## src/rtl/foc_stage_sequencer.sv

```systemverilog
// rtl/foc_stage_sequencer.sv - captures one sample bundle per control cycle and sequences N_STAGES start/done stages
module foc_stage_sequencer #(
    parameter int  D_WIDTH  = 16,
    parameter int  N_CH     = 6,
    parameter int  N_STAGES = 6,
    parameter int  TIMEOUT  = 255,
    parameter int  CNT_W    = 16,
    localparam int IW       = (N_STAGES > 1) ? $clog2(N_STAGES) : 1
) (
    input  logic                     clk,
    input  logic                     reset,
    input  logic                     in_valid,
    output logic                     in_ready,
    input  logic [N_CH*D_WIDTH-1:0]  in_data,
    output logic [N_CH*D_WIDTH-1:0]  smp_data,
    input  logic [N_STAGES-1:0]      stage_fixed,
    input  logic [N_STAGES-1:0]      stage_bypass,
    output logic [N_STAGES-1:0]      stage_start,
    input  logic [N_STAGES-1:0]      stage_done,
    output logic                     mod_clear,
    output logic                     cycle_done,
    output logic [CNT_W-1:0]         cycle_count,
    output logic                     busy,
    output logic                     fault,
    output logic [IW-1:0]            fault_stage,
    input  logic                     fault_clr
);

    localparam int TW = $clog2(TIMEOUT + 1);

    typedef enum logic [2:0] {
        S_IDLE   = 3'd0,
        S_LAUNCH = 3'd1,
        S_WAIT   = 3'd2,
        S_CLEAR  = 3'd3,
        S_FAULT  = 3'd4
    } state_t;

    state_t                state;
    logic [IW-1:0]         idx;
    logic [TW-1:0]         timer;
    logic [N_STAGES-1:0]   fixed_q;
    logic [N_STAGES-1:0]   bypass_q;
    logic                  fault_first;
    logic [IW:0]           first_hit;
    logic [IW:0]           succ_hit;
    logic                  advance;

    // Returns {found, index} of the lowest non-bypassed stage at or above 'from'.
    function automatic logic [IW:0] next_active(input logic [N_STAGES-1:0] byp, input int from);
        logic [IW:0] r;
        r = '0;
        for (int i = N_STAGES - 1; i >= 0; i--) begin
            if (i >= from && !byp[i]) r = {1'b1, IW'(i)};
        end
        return r;
    endfunction

    always_comb begin
        first_hit = next_active(stage_bypass, 0);
        succ_hit  = next_active(bypass_q, int'(idx) + 1);
        advance   = fixed_q[idx] | stage_done[idx];
    end

    assign in_ready    = (state == S_IDLE);
    assign busy        = (state != S_IDLE);
    assign cycle_done  = (state == S_CLEAR);
    assign mod_clear   = (state == S_CLEAR) || ((state == S_FAULT) && fault_first);
    assign stage_start = (state == S_LAUNCH) ? (N_STAGES'(1) << idx) : '0;

    always_ff @(posedge clk or posedge reset) begin
        if (reset) begin
            state       <= S_IDLE;
            idx         <= '0;
            timer       <= '0;
            fixed_q     <= '0;
            bypass_q    <= '0;
            fault_first <= 1'b0;
            smp_data    <= '0;
            cycle_count <= '0;
            fault       <= 1'b0;
            fault_stage <= '0;
        end else begin
            case (state)
                S_IDLE: begin
                    if (in_valid) begin
                        smp_data <= in_data;
                        fixed_q  <= stage_fixed;
                        bypass_q <= stage_bypass;
                        if (first_hit[IW]) begin
                            idx   <= first_hit[IW-1:0];
                            state <= S_LAUNCH;
                        end else begin
                            state <= S_CLEAR;
                        end
                    end
                end
                S_LAUNCH: begin
                    timer <= '0;
                    state <= S_WAIT;
                end
                S_WAIT: begin
                    if (advance) begin
                        if (succ_hit[IW]) begin
                            idx   <= succ_hit[IW-1:0];
                            state <= S_LAUNCH;
                        end else begin
                            state <= S_CLEAR;
                        end
                    end else if (timer == TW'(TIMEOUT - 1)) begin
                        // This was the last permitted WAIT cycle without done.
                        fault       <= 1'b1;
                        fault_stage <= idx;
                        fault_first <= 1'b1;
                        state       <= S_FAULT;
                    end else begin
                        timer <= timer + 1'b1;
                    end
                end
                S_CLEAR: begin
                    cycle_count <= cycle_count + 1'b1;
                    state       <= S_IDLE;
                end
                S_FAULT: begin
                    fault_first <= 1'b0;
                    if (fault_clr) begin
                        fault <= 1'b0;
                        state <= S_IDLE;
                    end
                end
                default: state <= S_IDLE;
            endcase
        end
    end

endmodule

```

## config.mk

```make
export PLATFORM = asap7
export DESIGN_NAME = foc_stage_sequencer
export DESIGN_NICKNAME = d
export VERILOG_FILES = /design/src/rtl/foc_stage_sequencer.sv
export SDC_FILE = /design/constraint.sdc
export NUM_CORES = 1
export LEC_CHECK = 0
export BUFFER_PORTS_ARGS = -buffer_cell BUFx2_ASAP7_75t_R
export CORE_AREA = 1 1 14.8 15
export CORNER = BC
export DETAILED_ROUTE_END_ITERATION = 8
export DIE_AREA = 0 0 15.8 16
export GPL_ROUTABILITY_DRIVEN = 0
export PLACE_DENSITY = 0.89
export SLEW_MARGIN = 20
export SYNTH_ARGS = -nofsm -noshare
export SYNTH_HDL_FRONTEND = slang
export SYNTH_SLANG_ARGS = --single-unit
```

## constraint.sdc

```tcl
# times in ps, capacitances in fF
create_clock -name clk -period 375 [get_ports clk]
set_input_delay 56.25 -clock clk [delete_from_list [all_inputs] [get_ports clk]]
set_output_delay 56.25 -clock clk [all_outputs]
set_load 2 [all_outputs]
```

Word-level counts from Yosys, hierarchy flattened --
Cells that the tools add are included.
Cells by class: add/sub/neg operators 3, multiply operators 0, div/mod/pow operators 0, order comparisons 7, eq/ne operators 14, shift operators 1, muxes and demuxes 37, bitwise operators 2, reduce and logical (&&, ||, !) cells 26
Operators with widths (count):
- $mux W4 | 12
- $mux W3 | 8
- $add A16 B1 Y16 const B | 1
- $mux W8 | 2
- $pmux W8 S2 | 1
- $ne A2 B2 Y1 const B | 7
- $pmux W3 S4 | 1
- $reduce_and A3 Y1 | 4
- $add A8 B1 Y8 const B | 1
- $eq A8 B8 Y1 const B | 1
- $ge A1 B4 Y1 const A | 2
- $ge A2 B4 Y1 const A | 2
- $ge A3 B4 Y1 const A | 2
- $logic_and A1 B1 Y1 | 7
- $bmux W1 S3 | 2
- $eq A3 B2 Y1 const B | 2
- $logic_not A1 Y1 | 6
- $mux W6 | 1
- $pmux W3 S2 | 1
- $reduce_bool A2 Y1 | 3
- $shl A1 B3 Y6 const A | 1
- $mux W1 | 5
- $reduce_and A5 Y1 | 1
- $add A3 B1 Y4 const B | 1
- other kinds (14) | 16
Word-level totals: register bits 143, bits in latches 0, RAM bits 0, bits in read-only memories 0, logic and storage cells 100, memories kept 0

Longest topological paths before layout --
Gate-level depths: netlist of run 1.
depth after elaboration 12, mapped depth 8, depth with buffers taken out 6

Worst setup path before layout of run 1 --
Ideal clock, no wire load.
path type reg-to-reg, start point register cycle_count[0], end point register cycle_count[15], library setup time 15.3 ps, data arrival time 231.1 ps, data required time 359.7 ps, path slack 128.6 ps, cell stages (with the launch flop) 8, path buffers 1, clock period less this slack 246.4 ps, path through DFFASRHQNx1 -> OR3x1 -> OR5x1 -> OR5x1 -> BUFx3 -> OR4x1 -> OR3x1 -> XNOR2x1
Between the ends: word-level cells in the longest chain between the ends 1
RTL lines:
- from (decl) | line 22 | output logic [CNT_W-1:0] cycle_count,
- from (signal assigned) | line 121 | cycle_count <= cycle_count + 1'b1;
- $add A16 B1 Y16 | line 121
Every way passes these cells. A chain may end at the register's enable or synchronous reset.

Final worst setup path of run 1 --
start point register state[2], end point output port busy
Between the ends: word-level cells in the longest chain between the ends 1
RTL lines:
- from (decl) | line 39 | state_t state;
- from (signal assigned) | line 73 | state <= S_IDLE;
- from (signal assigned) | line 92 | state <= S_LAUNCH;
- from (signal assigned) | line 94 | state <= S_CLEAR;
- $reduce_bool A3 Y1 | line 66 | assign busy = (state != S_IDLE);
- to (decl) | line 23 | output logic busy,
Every way passes these cells.

==> impl_metrics.env, run 1 <==
export IMPL_drt_wl_total_um=2232
export IMPL_fmax_ghz=2.997
export IMPL_p_comb_share_pct=48.5
export IMPL_grt_max_degree=76
export IMPL_finalCritPeriodShare_pct=88.99
export IMPL_pwr_share_clk_pct=18.6
export IMPL_yosysMostFrequentCell="INVx1"
export IMPL_boundaryPins=244
export IMPL_end_kind="output port"
export IMPL_synth_cells=694
export IMPL_multi_input_area_um2=35.68
export IMPL_worst_ep_required_time_ps=319
export IMPL_tns_ps=0
export IMPL_path_clk_slew_ps=15
export IMPL_min_period_ps=333.7
export IMPL_ys_warn_count=1
export IMPL_p_int_uw=2010
export IMPL_fin_worst_skew_ps=4.448
export IMPL_dieHeight_um=16
export IMPL_p_total_uw=3108
export IMPL_fin_nets=1180
export IMPL_cap_violations=0
export IMPL_root_buffer="BUFx4"
export IMPL_p_leak_uw=0.06014
export IMPL_numCtsBuffers=17
export IMPL_hold_viol=0
export IMPL_switching_share_pct=35.31
export IMPL_ys_flop_type="DFFASRHQNx1"
export IMPL_cts_htree_levels=4
export IMPL_ys_types=29
export IMPL_critical_path_arrival_ps=277
export IMPL_avgViaCountPerCell=6.524
export IMPL_status="finished, final reports clean"
export IMPL_switchingPower_uw=1097
export IMPL_path_max_fanout=30
export IMPL_routedWlPerCell_um=1.896
export IMPL_syn_area_per_cell_um2=0.1429
export IMPL_post_cts_setup_buffer_count=0
export IMPL_first_pass_iters=4
export IMPL_post_place_cells=1144
export IMPL_portBuffers=243
export IMPL_grt_pass1_wl_um=3542
export IMPL_drv_slew=0
export IMPL_netlist_top_cell_by_area="DFFASRHQNx1"
export IMPL_drcViolationCount=0
export IMPL_clk_latency_ps=62
export IMPL_async_reset_ff_share_pct=100.0
export IMPL_core_um2=189.6
export IMPL_netlist_area_um2=99.20
export IMPL_die_width_um=15.80
export IMPL_grt_use_m3_pct=19.69
export IMPL_hpwlAfterDp_um=1665
export IMPL_relSlewSlack_pct=60.60
export IMPL_finalSetupViolCount=0
export IMPL_detail_route_antenna_nets=0
export IMPL_grt_pass1_vias=7191
export IMPL_dieArea_um2=252.8
export IMPL_grt_total_usage_pct=10.79
export IMPL_ys_top_cells_by_area="DFFASRHQNx1, OA21x2, AO21x1"
export IMPL_synth_common_cells="INVx1, DFFASRHQNx1, OA21x2"
export IMPL_hold_path_class="in2reg"
export IMPL_overflow=0
export IMPL_synth_top_area_share_pct=54.26
export IMPL_initial_core_util_pct=52.32
export IMPL_cts_path_max_buffers=2
export IMPL_rows=51
export IMPL_num_antenna_cells=0
export IMPL_cts_resized=0
export IMPL_powerDensity_mw_per_mm2=24050
export IMPL_worst_pin_slew_ps=126.1
export IMPL_ir_drop_mv=5.997
export IMPL_seq_area_frac_synth_pct=54.26
export IMPL_synth_seq_cells=142
export IMPL_cts_tree="done"
export IMPL_clock_sinks=142
export IMPL_pwr_share_seq_pct=32.9
export IMPL_grt_use_m2_pct=24.08
export IMPL_groute_layer_m4_usage_pct=6.270
export IMPL_register_area_um2=53.83
export IMPL_final_cells=1177
export IMPL_layout_drive_gt1_share_pct=41.21
export IMPL_start_kind="flop"
export IMPL_num_fill_cells=973
export IMPL_grt_most_used_layer="M2"
export IMPL_rsz0062_at_grt="false"
export IMPL_vias=7679
export IMPL_worstSetupPathType="reg2out"
export IMPL_cts_hold_buf=1
export IMPL_synthToLayoutAreaGrowth_pct=30.23
export IMPL_drt_iter0_drc=257
logic make-up after synthesis:
logic type      count (synthesis)  synth area share (%)
other cells                     1               0.04409
compound gates                264                 26.25
flops                         142                 54.26
buf+inv                       192                 9.803
simple gates                   84                 7.848
xor+xnor                       11                 1.793
worst paths after layout:
| check | from | to | slack [ps] | depth (start not counted) |
|---|---|---|---|---|
| setup / recovery | state[2]$_DFFE_PP0P_ | busy | 41 | 4 |
| hold / removal | in_data[7] | smp_data[7]$_DFFE_PP0P_ | 6 | 2 |
| setup reg to reg | state[2]$_DFFE_PP0P_ | cycle_count[15]$_DFFE_PP0P_ | 107 | 6 |
| hold reg to reg | cycle_count[15]$_DFFE_PP0P_ | cycle_count[15]$_DFFE_PP0P_ | 42 | 2 |
| max in group asynchronous | reset | bypass_q[2]$_DFFE_PP0P_ | 277 | 3 |
| min in group asynchronous | reset | smp_data[26]$_DFFE_PP0P_ | 15 | 2 |
area by class of cell:
class | count | share of cell area (%)
multi-input cells | 359 | 27.62
flip-flops and latches | 142 | 41.67
clock buffers | 21 | 3.284
repair buffers | 252 | 14.54
tie cells | 142 | 4.808
clock inverters | 11 | 0.7448
well taps | 102 | 2.302
inverters | 148 | 5.045
state kept, by name, summed over array words and instances, names as in the netlist:
signal and cells:
bypass_q 5, cycle_count 16, fault 1, fault_first 1, fault_stage 3, fixed_q 6, idx 3, smp_data 96
state 3, timer 8
per-stage QoR:
stage | utilization [%] | instance area (um^2) | setup slack (ps) | hold slack (ps)
after floorplan | - | 105.4 | 53.42 | 40.59
after global placement | 65.35 | 123.9 | 115.0 | 41.73
after detailed placement | 65.35 | 123.9 | 111.9 | 42.13
after CTS | 68.14 | 129.2 | 45.25 | 4.651
after global routing | 68.14 | 129.2 | 32.15 | 2.808
final | 68.14 | 129.2 | 41.30 | 6.053
layout by cell type (no fill, tap or decap), drive strengths merged:
cell type,Yosys,layout
XNOR2,11,11
OR5,4,4
OR4,5,5
OAI21,9,9
TIEHI,1,142
AO221,7,7
AO32,1,1
AOI211,1,1
AOI21,4,4
AO21,117,117
BUF,44,273
AND2,16,16
NAND2,15,15
NOR3,1,1
DFFASRHQN,142,142
AND5,1,1
OA21,118,118
AND3,10,10
OR2,4,4
AO211,1,1
OA211,6,6
OR3,12,12
AND4,5,5
NAND3,1,1
NOR2,10,10
INV,148,159
worst max-delay path, stage by stage (launching register included):
cell and delay, ps:
DFFASRHQNx1 66, AND3x2 62, BUFx3 38, INVx1 11
BUFx2 18
power groups by stage:
stage	Clock, uW	Combinational (uW)	Sequential [uW]
after global routing	598	1580	1030
after CTS	581	1510	1020
after global placement	0	1490	1030
after floorplan	0	1180	1010
final	577	1510	1020
after detailed placement	0	1510	1040
metal layers:
| metal | up-vias | share of wire [%] | wire, um |
|---|---|---|---|
| M3 | 671 | 46 | 1026 |
| M1 | 2840 | - | - |
| M5 | 0 | 4.8 | 108 |
| M6 | 0 | 0 | 0 |
| M7 | - | 0 | 0 |
| M4 | 137 | 18 | 391 |
| M2 | 4031 | 32 | 706 |
Power figures use the tool's default switching activity.
==> run 2: changes to the inputs <==
--- a/config.mk
+++ b/config.mk
@@ -6,12 +6,12 @@
 export NUM_CORES = 1
 export LEC_CHECK = 0
 export BUFFER_PORTS_ARGS = -buffer_cell BUFx2_ASAP7_75t_R
-export CORE_AREA = 1 1 14.8 15
+export CORE_AREA = 2 2 20.6 20.8
 export CORNER = BC
 export DETAILED_ROUTE_END_ITERATION = 8
-export DIE_AREA = 0 0 15.8 16
+export DIE_AREA = 0 0 22.6 22.8
 export GPL_ROUTABILITY_DRIVEN = 0
-export PLACE_DENSITY = 0.89
+export PLACE_DENSITY = 0.58
 export SLEW_MARGIN = 20
 export SYNTH_ARGS = -nofsm -noshare
 export SYNTH_HDL_FRONTEND = slang
==> run 2 against run 1 <==
  * Critical path depth unchanged
  * Sequential power about the same
  * Wire length up 21%
  * Sequential share of layout area down 0.34 points
  * Die area up 100%
  * Maximum frequency up 1.8%
  * Global-route usage down 4.5 points
==> impl_metrics.env, run 2 (synthesis results as in run 1) <==
export IMPL_status="finished, final reports clean"
export IMPL_holdPathEnd="smp_data[26]$_DFFE_PP0P_"
export IMPL_reg_top3="smp_data: 96 flops, cycle_count: 16 flops, timer: 8 flops"
export IMPL_synthToLayoutAreaGrowth_pct=31.29
export IMPL_register_area_um2=53.83
export IMPL_clock_sinks=142
export IMPL_cts_tree="done"
export IMPL_drcViolationCount=0
export IMPL_p_leak_uw=0.05994
export IMPL_hold_viol=0
export IMPL_largest_reg_flops=96
export IMPL_ff2ff_path_depth=5
export IMPL_rsz0062_at_grt="false"
export IMPL_drt_iter0_drc=156
export IMPL_grt_total_usage_pct=6.311
export IMPL_clk_latency_ps=63
export IMPL_powerDensity_mw_per_mm2=23850
export IMPL_rows=69
export IMPL_worstSetupPathType="reg2out"
export IMPL_rr_startpoint="state[2]$_DFFE_PP0P_"
export IMPL_overflow=0
export IMPL_dieHeight_um=22.80
export IMPL_numCtsBuffers=17
export IMPL_worst_ep_required_time_ps=319
export IMPL_first_pass_iters=4
export IMPL_path_clk_slew_ps=14
export IMPL_finalCritPeriodShare_pct=87.42
export IMPL_layout_drive_gt1_share_pct=41.37
export IMPL_core_um2=345.1
export IMPL_drv_slew=0
export IMPL_final_cell_mix="BUFx2, INVx1, DFFASRHQNx1, TIEHIx1, OA21x2"
export IMPL_end_kind="output port"
export IMPL_multi_input_area_um2=35.68
export IMPL_switchingPower_uw=1098
export IMPL_vias=7613
export IMPL_cts_path_max_buffers=2
export IMPL_fin_util_pct=37.74
export IMPL_setup_slack_ps=47.18
export IMPL_portBuffers=243
export IMPL_drt_wl_total_um=2702
export IMPL_num_antenna_cells=0
export IMPL_critical_path_arrival_ps=272
export IMPL_num_fill_cells=1750
export IMPL_tns_ps=0
export IMPL_relSlewSlack_pct=47.82
export IMPL_top_register="smp_data"
export IMPL_root_buffer="BUFx4"
export IMPL_grt_pass1_wl_um=4095
export IMPL_worst_pin_slew_ps=167.0
export IMPL_grt_pass1_vias=7096
export IMPL_detail_route_antenna_nets=0
export IMPL_post_cts_setup_buffer_count=0
export IMPL_min_from="in_data[26]"
export IMPL_initial_core_util_pct=28.75
export IMPL_dieArea_um2=515.3
export IMPL_die_width_um=22.60
export IMPL_final_common_cell="BUFx2"
export IMPL_p_comb_share_pct=48.9
export IMPL_min_period_ps=327.8
export IMPL_cap_violations=0
export IMPL_cts_htree_levels=4
export IMPL_pwr_share_seq_pct=32.9
export IMPL_avgViaCountPerCell=6.261
export IMPL_fin_nets=1183
export IMPL_p_total_uw=3106
export IMPL_finalSetupViolCount=0
export IMPL_r2r_slack_ps=108
export IMPL_place_ws_ps=110.9
export IMPL_fmax_ghz=3.050
export IMPL_hold_path_class="in2reg"
export IMPL_path_max_fanout=41
export IMPL_hold_worst_slack_ps=5.877
export IMPL_reg2reg_to="bypass_q[3]$_DFFE_PP0P_"
export IMPL_ir_drop_mv=4.943
export IMPL_fin_worst_skew_ps=3.536
export IMPL_hpwlAfterDp_um=2054
export IMPL_grt_max_degree=98
export IMPL_p_int_uw=2008
export IMPL_switching_share_pct=35.34
export IMPL_whs_path_depth=2
export IMPL_routedWlPerCell_um=2.222
export IMPL_boundaryPins=244
export IMPL_start_kind="flop"
export IMPL_pwr_share_clk_pct=18.1
-- run 2: per-stage QoR --
stage          cell area [um^2]  instances
3_5_place_dp              125.1       1183
2_1_floorplan             105.4        835
5_1_grt                   130.2       1216
6_report                  130.2       1216
4_1_cts                   130.2       1216
3_3_place_gp              125.1       1183
-- run 2: cell type report --
cell class              count  share of cell area (%)
well taps                 138                   3.090
flip-flops and latches    142                   41.33
clock buffers              24                   3.370
tie cells                 142                   4.769
repair buffers            255                   14.53
multi-input cells         359                   27.39
clock inverters             8                  0.5149
inverters                 148                   5.004
-- run 2: worst max-delay path, cell delays in order (launching register included) --
cell and delay [ps]:
DFFASRHQNx1 66, AND3x2 53, BUFx6f 27, INVx1 11
BUFx2 18
-- run 2: worst max path at each step --
| stage | from | end |
|---|---|---|
| finish | state[2]$_DFFE_PP0P_ | busy |
| global route | state[2]$_DFFE_PP0P_ | busy |
| detailed placement | state[2]$_DFFE_PP0P_ | cycle_count[15]$_DFFE_PP0P_ |
| global placement | state[2]$_DFFE_PP0P_ | cycle_count[15]$_DFFE_PP0P_ |
| floorplan | reset | bypass_q[1]$_DFFE_PP0P_ |
| CTS | state[2]$_DFFE_PP0P_ | busy |
-- run 2: power by group through the flow --
stage / Combinational (uW) / Sequential (uW) / Clock (uW)
after floorplan: 1180 / 1010 / 0
after global placement: 1530 / 1030 / 0
after detailed placement: 1530 / 1040 / 0
after CTS: 1540 / 1020 / 577
after global routing: 1600 / 1040 / 593
final: 1520 / 1020 / 563
-- run 2: repair_timing --
| action | 4_1_cts | 5_1_grt |
|---|---|---|
| endpoints found under the setup margin | 0 | 0 |
| hold endpoints to repair | 1 | 0 |
| gates resized for setup | 0 | 0 |
| hold buffers | 1 | 0 |
-- run 2: metal layers --
| metal | track usage, % | wire length [um] | vias to the layer above |
|---|---|---|---|
| M1 | - | - | 2845 |
| M2 | 12.89 | 998 | 4142 |
| M3 | 10.70 | 1109 | 488 |
| M4 | 4.985 | 418 | 138 |
| M5 | 2.978 | 176 | 0 |
| M6 | 0 | 0 | 0 |
| M7 | 0 | 0 | - |
==> run 3: changes to the inputs <==
--- a/config.mk
+++ b/config.mk
@@ -12,6 +12,7 @@
 export DIE_AREA = 0 0 22.6 22.8
 export GPL_ROUTABILITY_DRIVEN = 0
 export PLACE_DENSITY = 0.58
+export REMOVE_ABC_BUFFERS = 1
 export SLEW_MARGIN = 20
 export SYNTH_ARGS = -nofsm -noshare
 export SYNTH_HDL_FRONTEND = slang
==> run 3 against run 2 <==
  * Critical path depth did not move
  * Global-route usage rose by 0.17 points
  * Cell area rose by 0.57%
  * Largest cell class unchanged
  * Sequential power barely moved
  * Clock power rose by 7.8%
  * Clock-buffer cell count rose by 1
  * Hold slack improved by 0.17 ps
  * Power rose by 1.8%
  * Clock skew rose by 1.2 ps
  * Setup slack improved by 7.4 ps
  * Die area did not move
  * First-iteration DRC count rose by 23%
==> impl_metrics.env, run 3 (synthesis results as in run 1) <==
export IMPL_drv_slew=0
export IMPL_clock_sinks=142
export IMPL_numCtsBuffers=17
export IMPL_route_m4_wl_um=454
export IMPL_drt_wl_total_um=2778
export IMPL_end_kind="output port"
export IMPL_rows=69
export IMPL_drcViolationCount=0
export IMPL_overflow=0
export IMPL_cts_resized=0
export IMPL_top_register="smp_data"
export IMPL_largest_reg_flops=96
export IMPL_vias=7677
export IMPL_routedWlPerCell_um=2.285
export IMPL_start_kind="flop"
export IMPL_first_pass_iters=4
export IMPL_initial_core_util_pct=28.75
export IMPL_rsz0062_at_grt="false"
export IMPL_status="finished, final reports clean"
export IMPL_m3WireLength_um=1121
export IMPL_path_clk_slew_ps=13
export IMPL_fin_util_pct=37.96
export IMPL_portBuffers=243
export IMPL_fin_nets=1183
export IMPL_cts_hold_buf=1
export IMPL_grt_pass1_wl_um=4179
export IMPL_cts_tree="done"
export IMPL_worstSetupPathType="reg2out"
export IMPL_finalCritPeriodShare_pct=85.46
export IMPL_final_cell_mix="BUFx2, INVx1, DFFASRHQNx1, TIEHIx1, OA21x2"
export IMPL_clk_latency_ps=64
export IMPL_worst_pin_slew_ps=210.0
export IMPL_root_buffer="BUFx4"
export IMPL_num_antenna_cells=0
export IMPL_cts_htree_levels=4
export IMPL_p_leak_uw=0.06084
export IMPL_avgViaCountPerCell=6.313
export IMPL_critical_path_arrival_ps=264
export IMPL_core_um2=345.1
export IMPL_cts_path_max_buffers=2
export IMPL_fin_worst_skew_ps=4.698
export IMPL_grt_total_usage_pct=6.477
export IMPL_finalSetupViolCount=0
export IMPL_post_cts_setup_buffer_count=0
export IMPL_powerDensity_mw_per_mm2=24140
export IMPL_cap_violations=0
export IMPL_dieArea_um2=515.3
export IMPL_grt_pass1_vias=7050
export IMPL_tns_ps=0
export IMPL_hold_viol=0
export IMPL_synthToLayoutAreaGrowth_pct=32.04
export IMPL_die_width_um=22.60
export IMPL_boundaryPins=244
export IMPL_fmax_ghz=3.120
export IMPL_relSlewSlack_pct=34.38
export IMPL_drt_iter0_drc=192
export IMPL_worst_ep_required_time_ps=319
export IMPL_min_period_ps=320.5
export IMPL_dieHeight_um=22.80
export IMPL_path_max_fanout=24
export IMPL_wl_m2_um=1047
export IMPL_detail_route_antenna_nets=0
export IMPL_ir_drop_mv=6.131
export IMPL_reg_top3="smp_data: 96 flops, cycle_count: 16 flops, timer: 8 flops"
export IMPL_layout_drive_gt1_share_pct=41.37
export IMPL_final_common_cell="BUFx2"
export IMPL_hpwlAfterDp_um=2084
export IMPL_grt_max_degree=95
export IMPL_hold_path_class="in2reg"
[run 3: critical path, stage by stage (launching register included)]
cell         delay, ps
DFFASRHQNx1         66
AND3x2              59
BUFx3               37
INVx1                9
BUFx2               16
[run 3: layout make-up]
type	instances	area, um^2
tie cells	142	6.211
fillers	1732	214.1
clock buffers	25	4.899
inverters	148	6.517
clock inverters	7	0.5540
multi-input cells	359	35.68
well taps	138	4.024
flip-flops and latches	142	53.83
repair buffers	255	19.27
[run 3: through the flow]
step | hold slack [ps] | instances | setup slack [ps] | total power [uW] | area (um^2)
after global placement | 41.70 | 1182 | 114.8 | 2573 | 125.1
after global routing | 1.151 | 1216 | 41.91 | 3283 | 131.0
after CTS | 2.328 | 1215 | 53.98 | 3189 | 130.7
after floorplan | 40.60 | 791 | -273.1 | 2156 | 102.1
after detailed placement | 42.42 | 1182 | 111.6 | 2578 | 125.1
final | 6.051 | 1216 | 54.53 | 3162 | 131.0
[run 3: final timing paths]
| path | start | to | slack, ps | depth (start not counted) |
|---|---|---|---|---|
| setup reg to reg | idx[1]$_DFFE_PP0P_ | timer[5]$_DFFE_PP0P_ | 109 | 6 |
| setup / recovery | state[2]$_DFFE_PP0P_ | busy | 55 | 4 |
| min in group asynchronous | reset | smp_data[46]$_DFFE_PP0P_ | 10 | 2 |
| max in group asynchronous | reset | cycle_count[7]$_DFFE_PP0P_ | 273 | 4 |
| hold reg to reg | fault_first$_DFFE_PP0P_ | fault_first$_DFFE_PP0P_ | 43 | 1 |
| hold / removal | in_data[46] | smp_data[46]$_DFFE_PP0P_ | 6 | 2 |
[run 3: routing by layer]
| layer | part of all wire, % | GRT usage, % | vias to the layer above |
|---|---|---|---|
| M1 | - | - | 2845 |
| M2 | 38 | 13.74 | 4194 |
| M3 | 40 | 10.62 | 499 |
| M4 | 16 | 5.504 | 139 |
| M5 | 5.5 | 2.590 | 0 |
| M6 | 0 | 0 | 0 |
| M7 | 0 | 0 | - |
[run 3: power by group]
group | leakage, uW | switching [uW] | internal (uW)
registers | 0.0168 | 108 | 914
clock network | 0.00501 | 235 | 372
logic | 0.0390 | 764 | 769
total | 0.0608 | 1110 | 2050
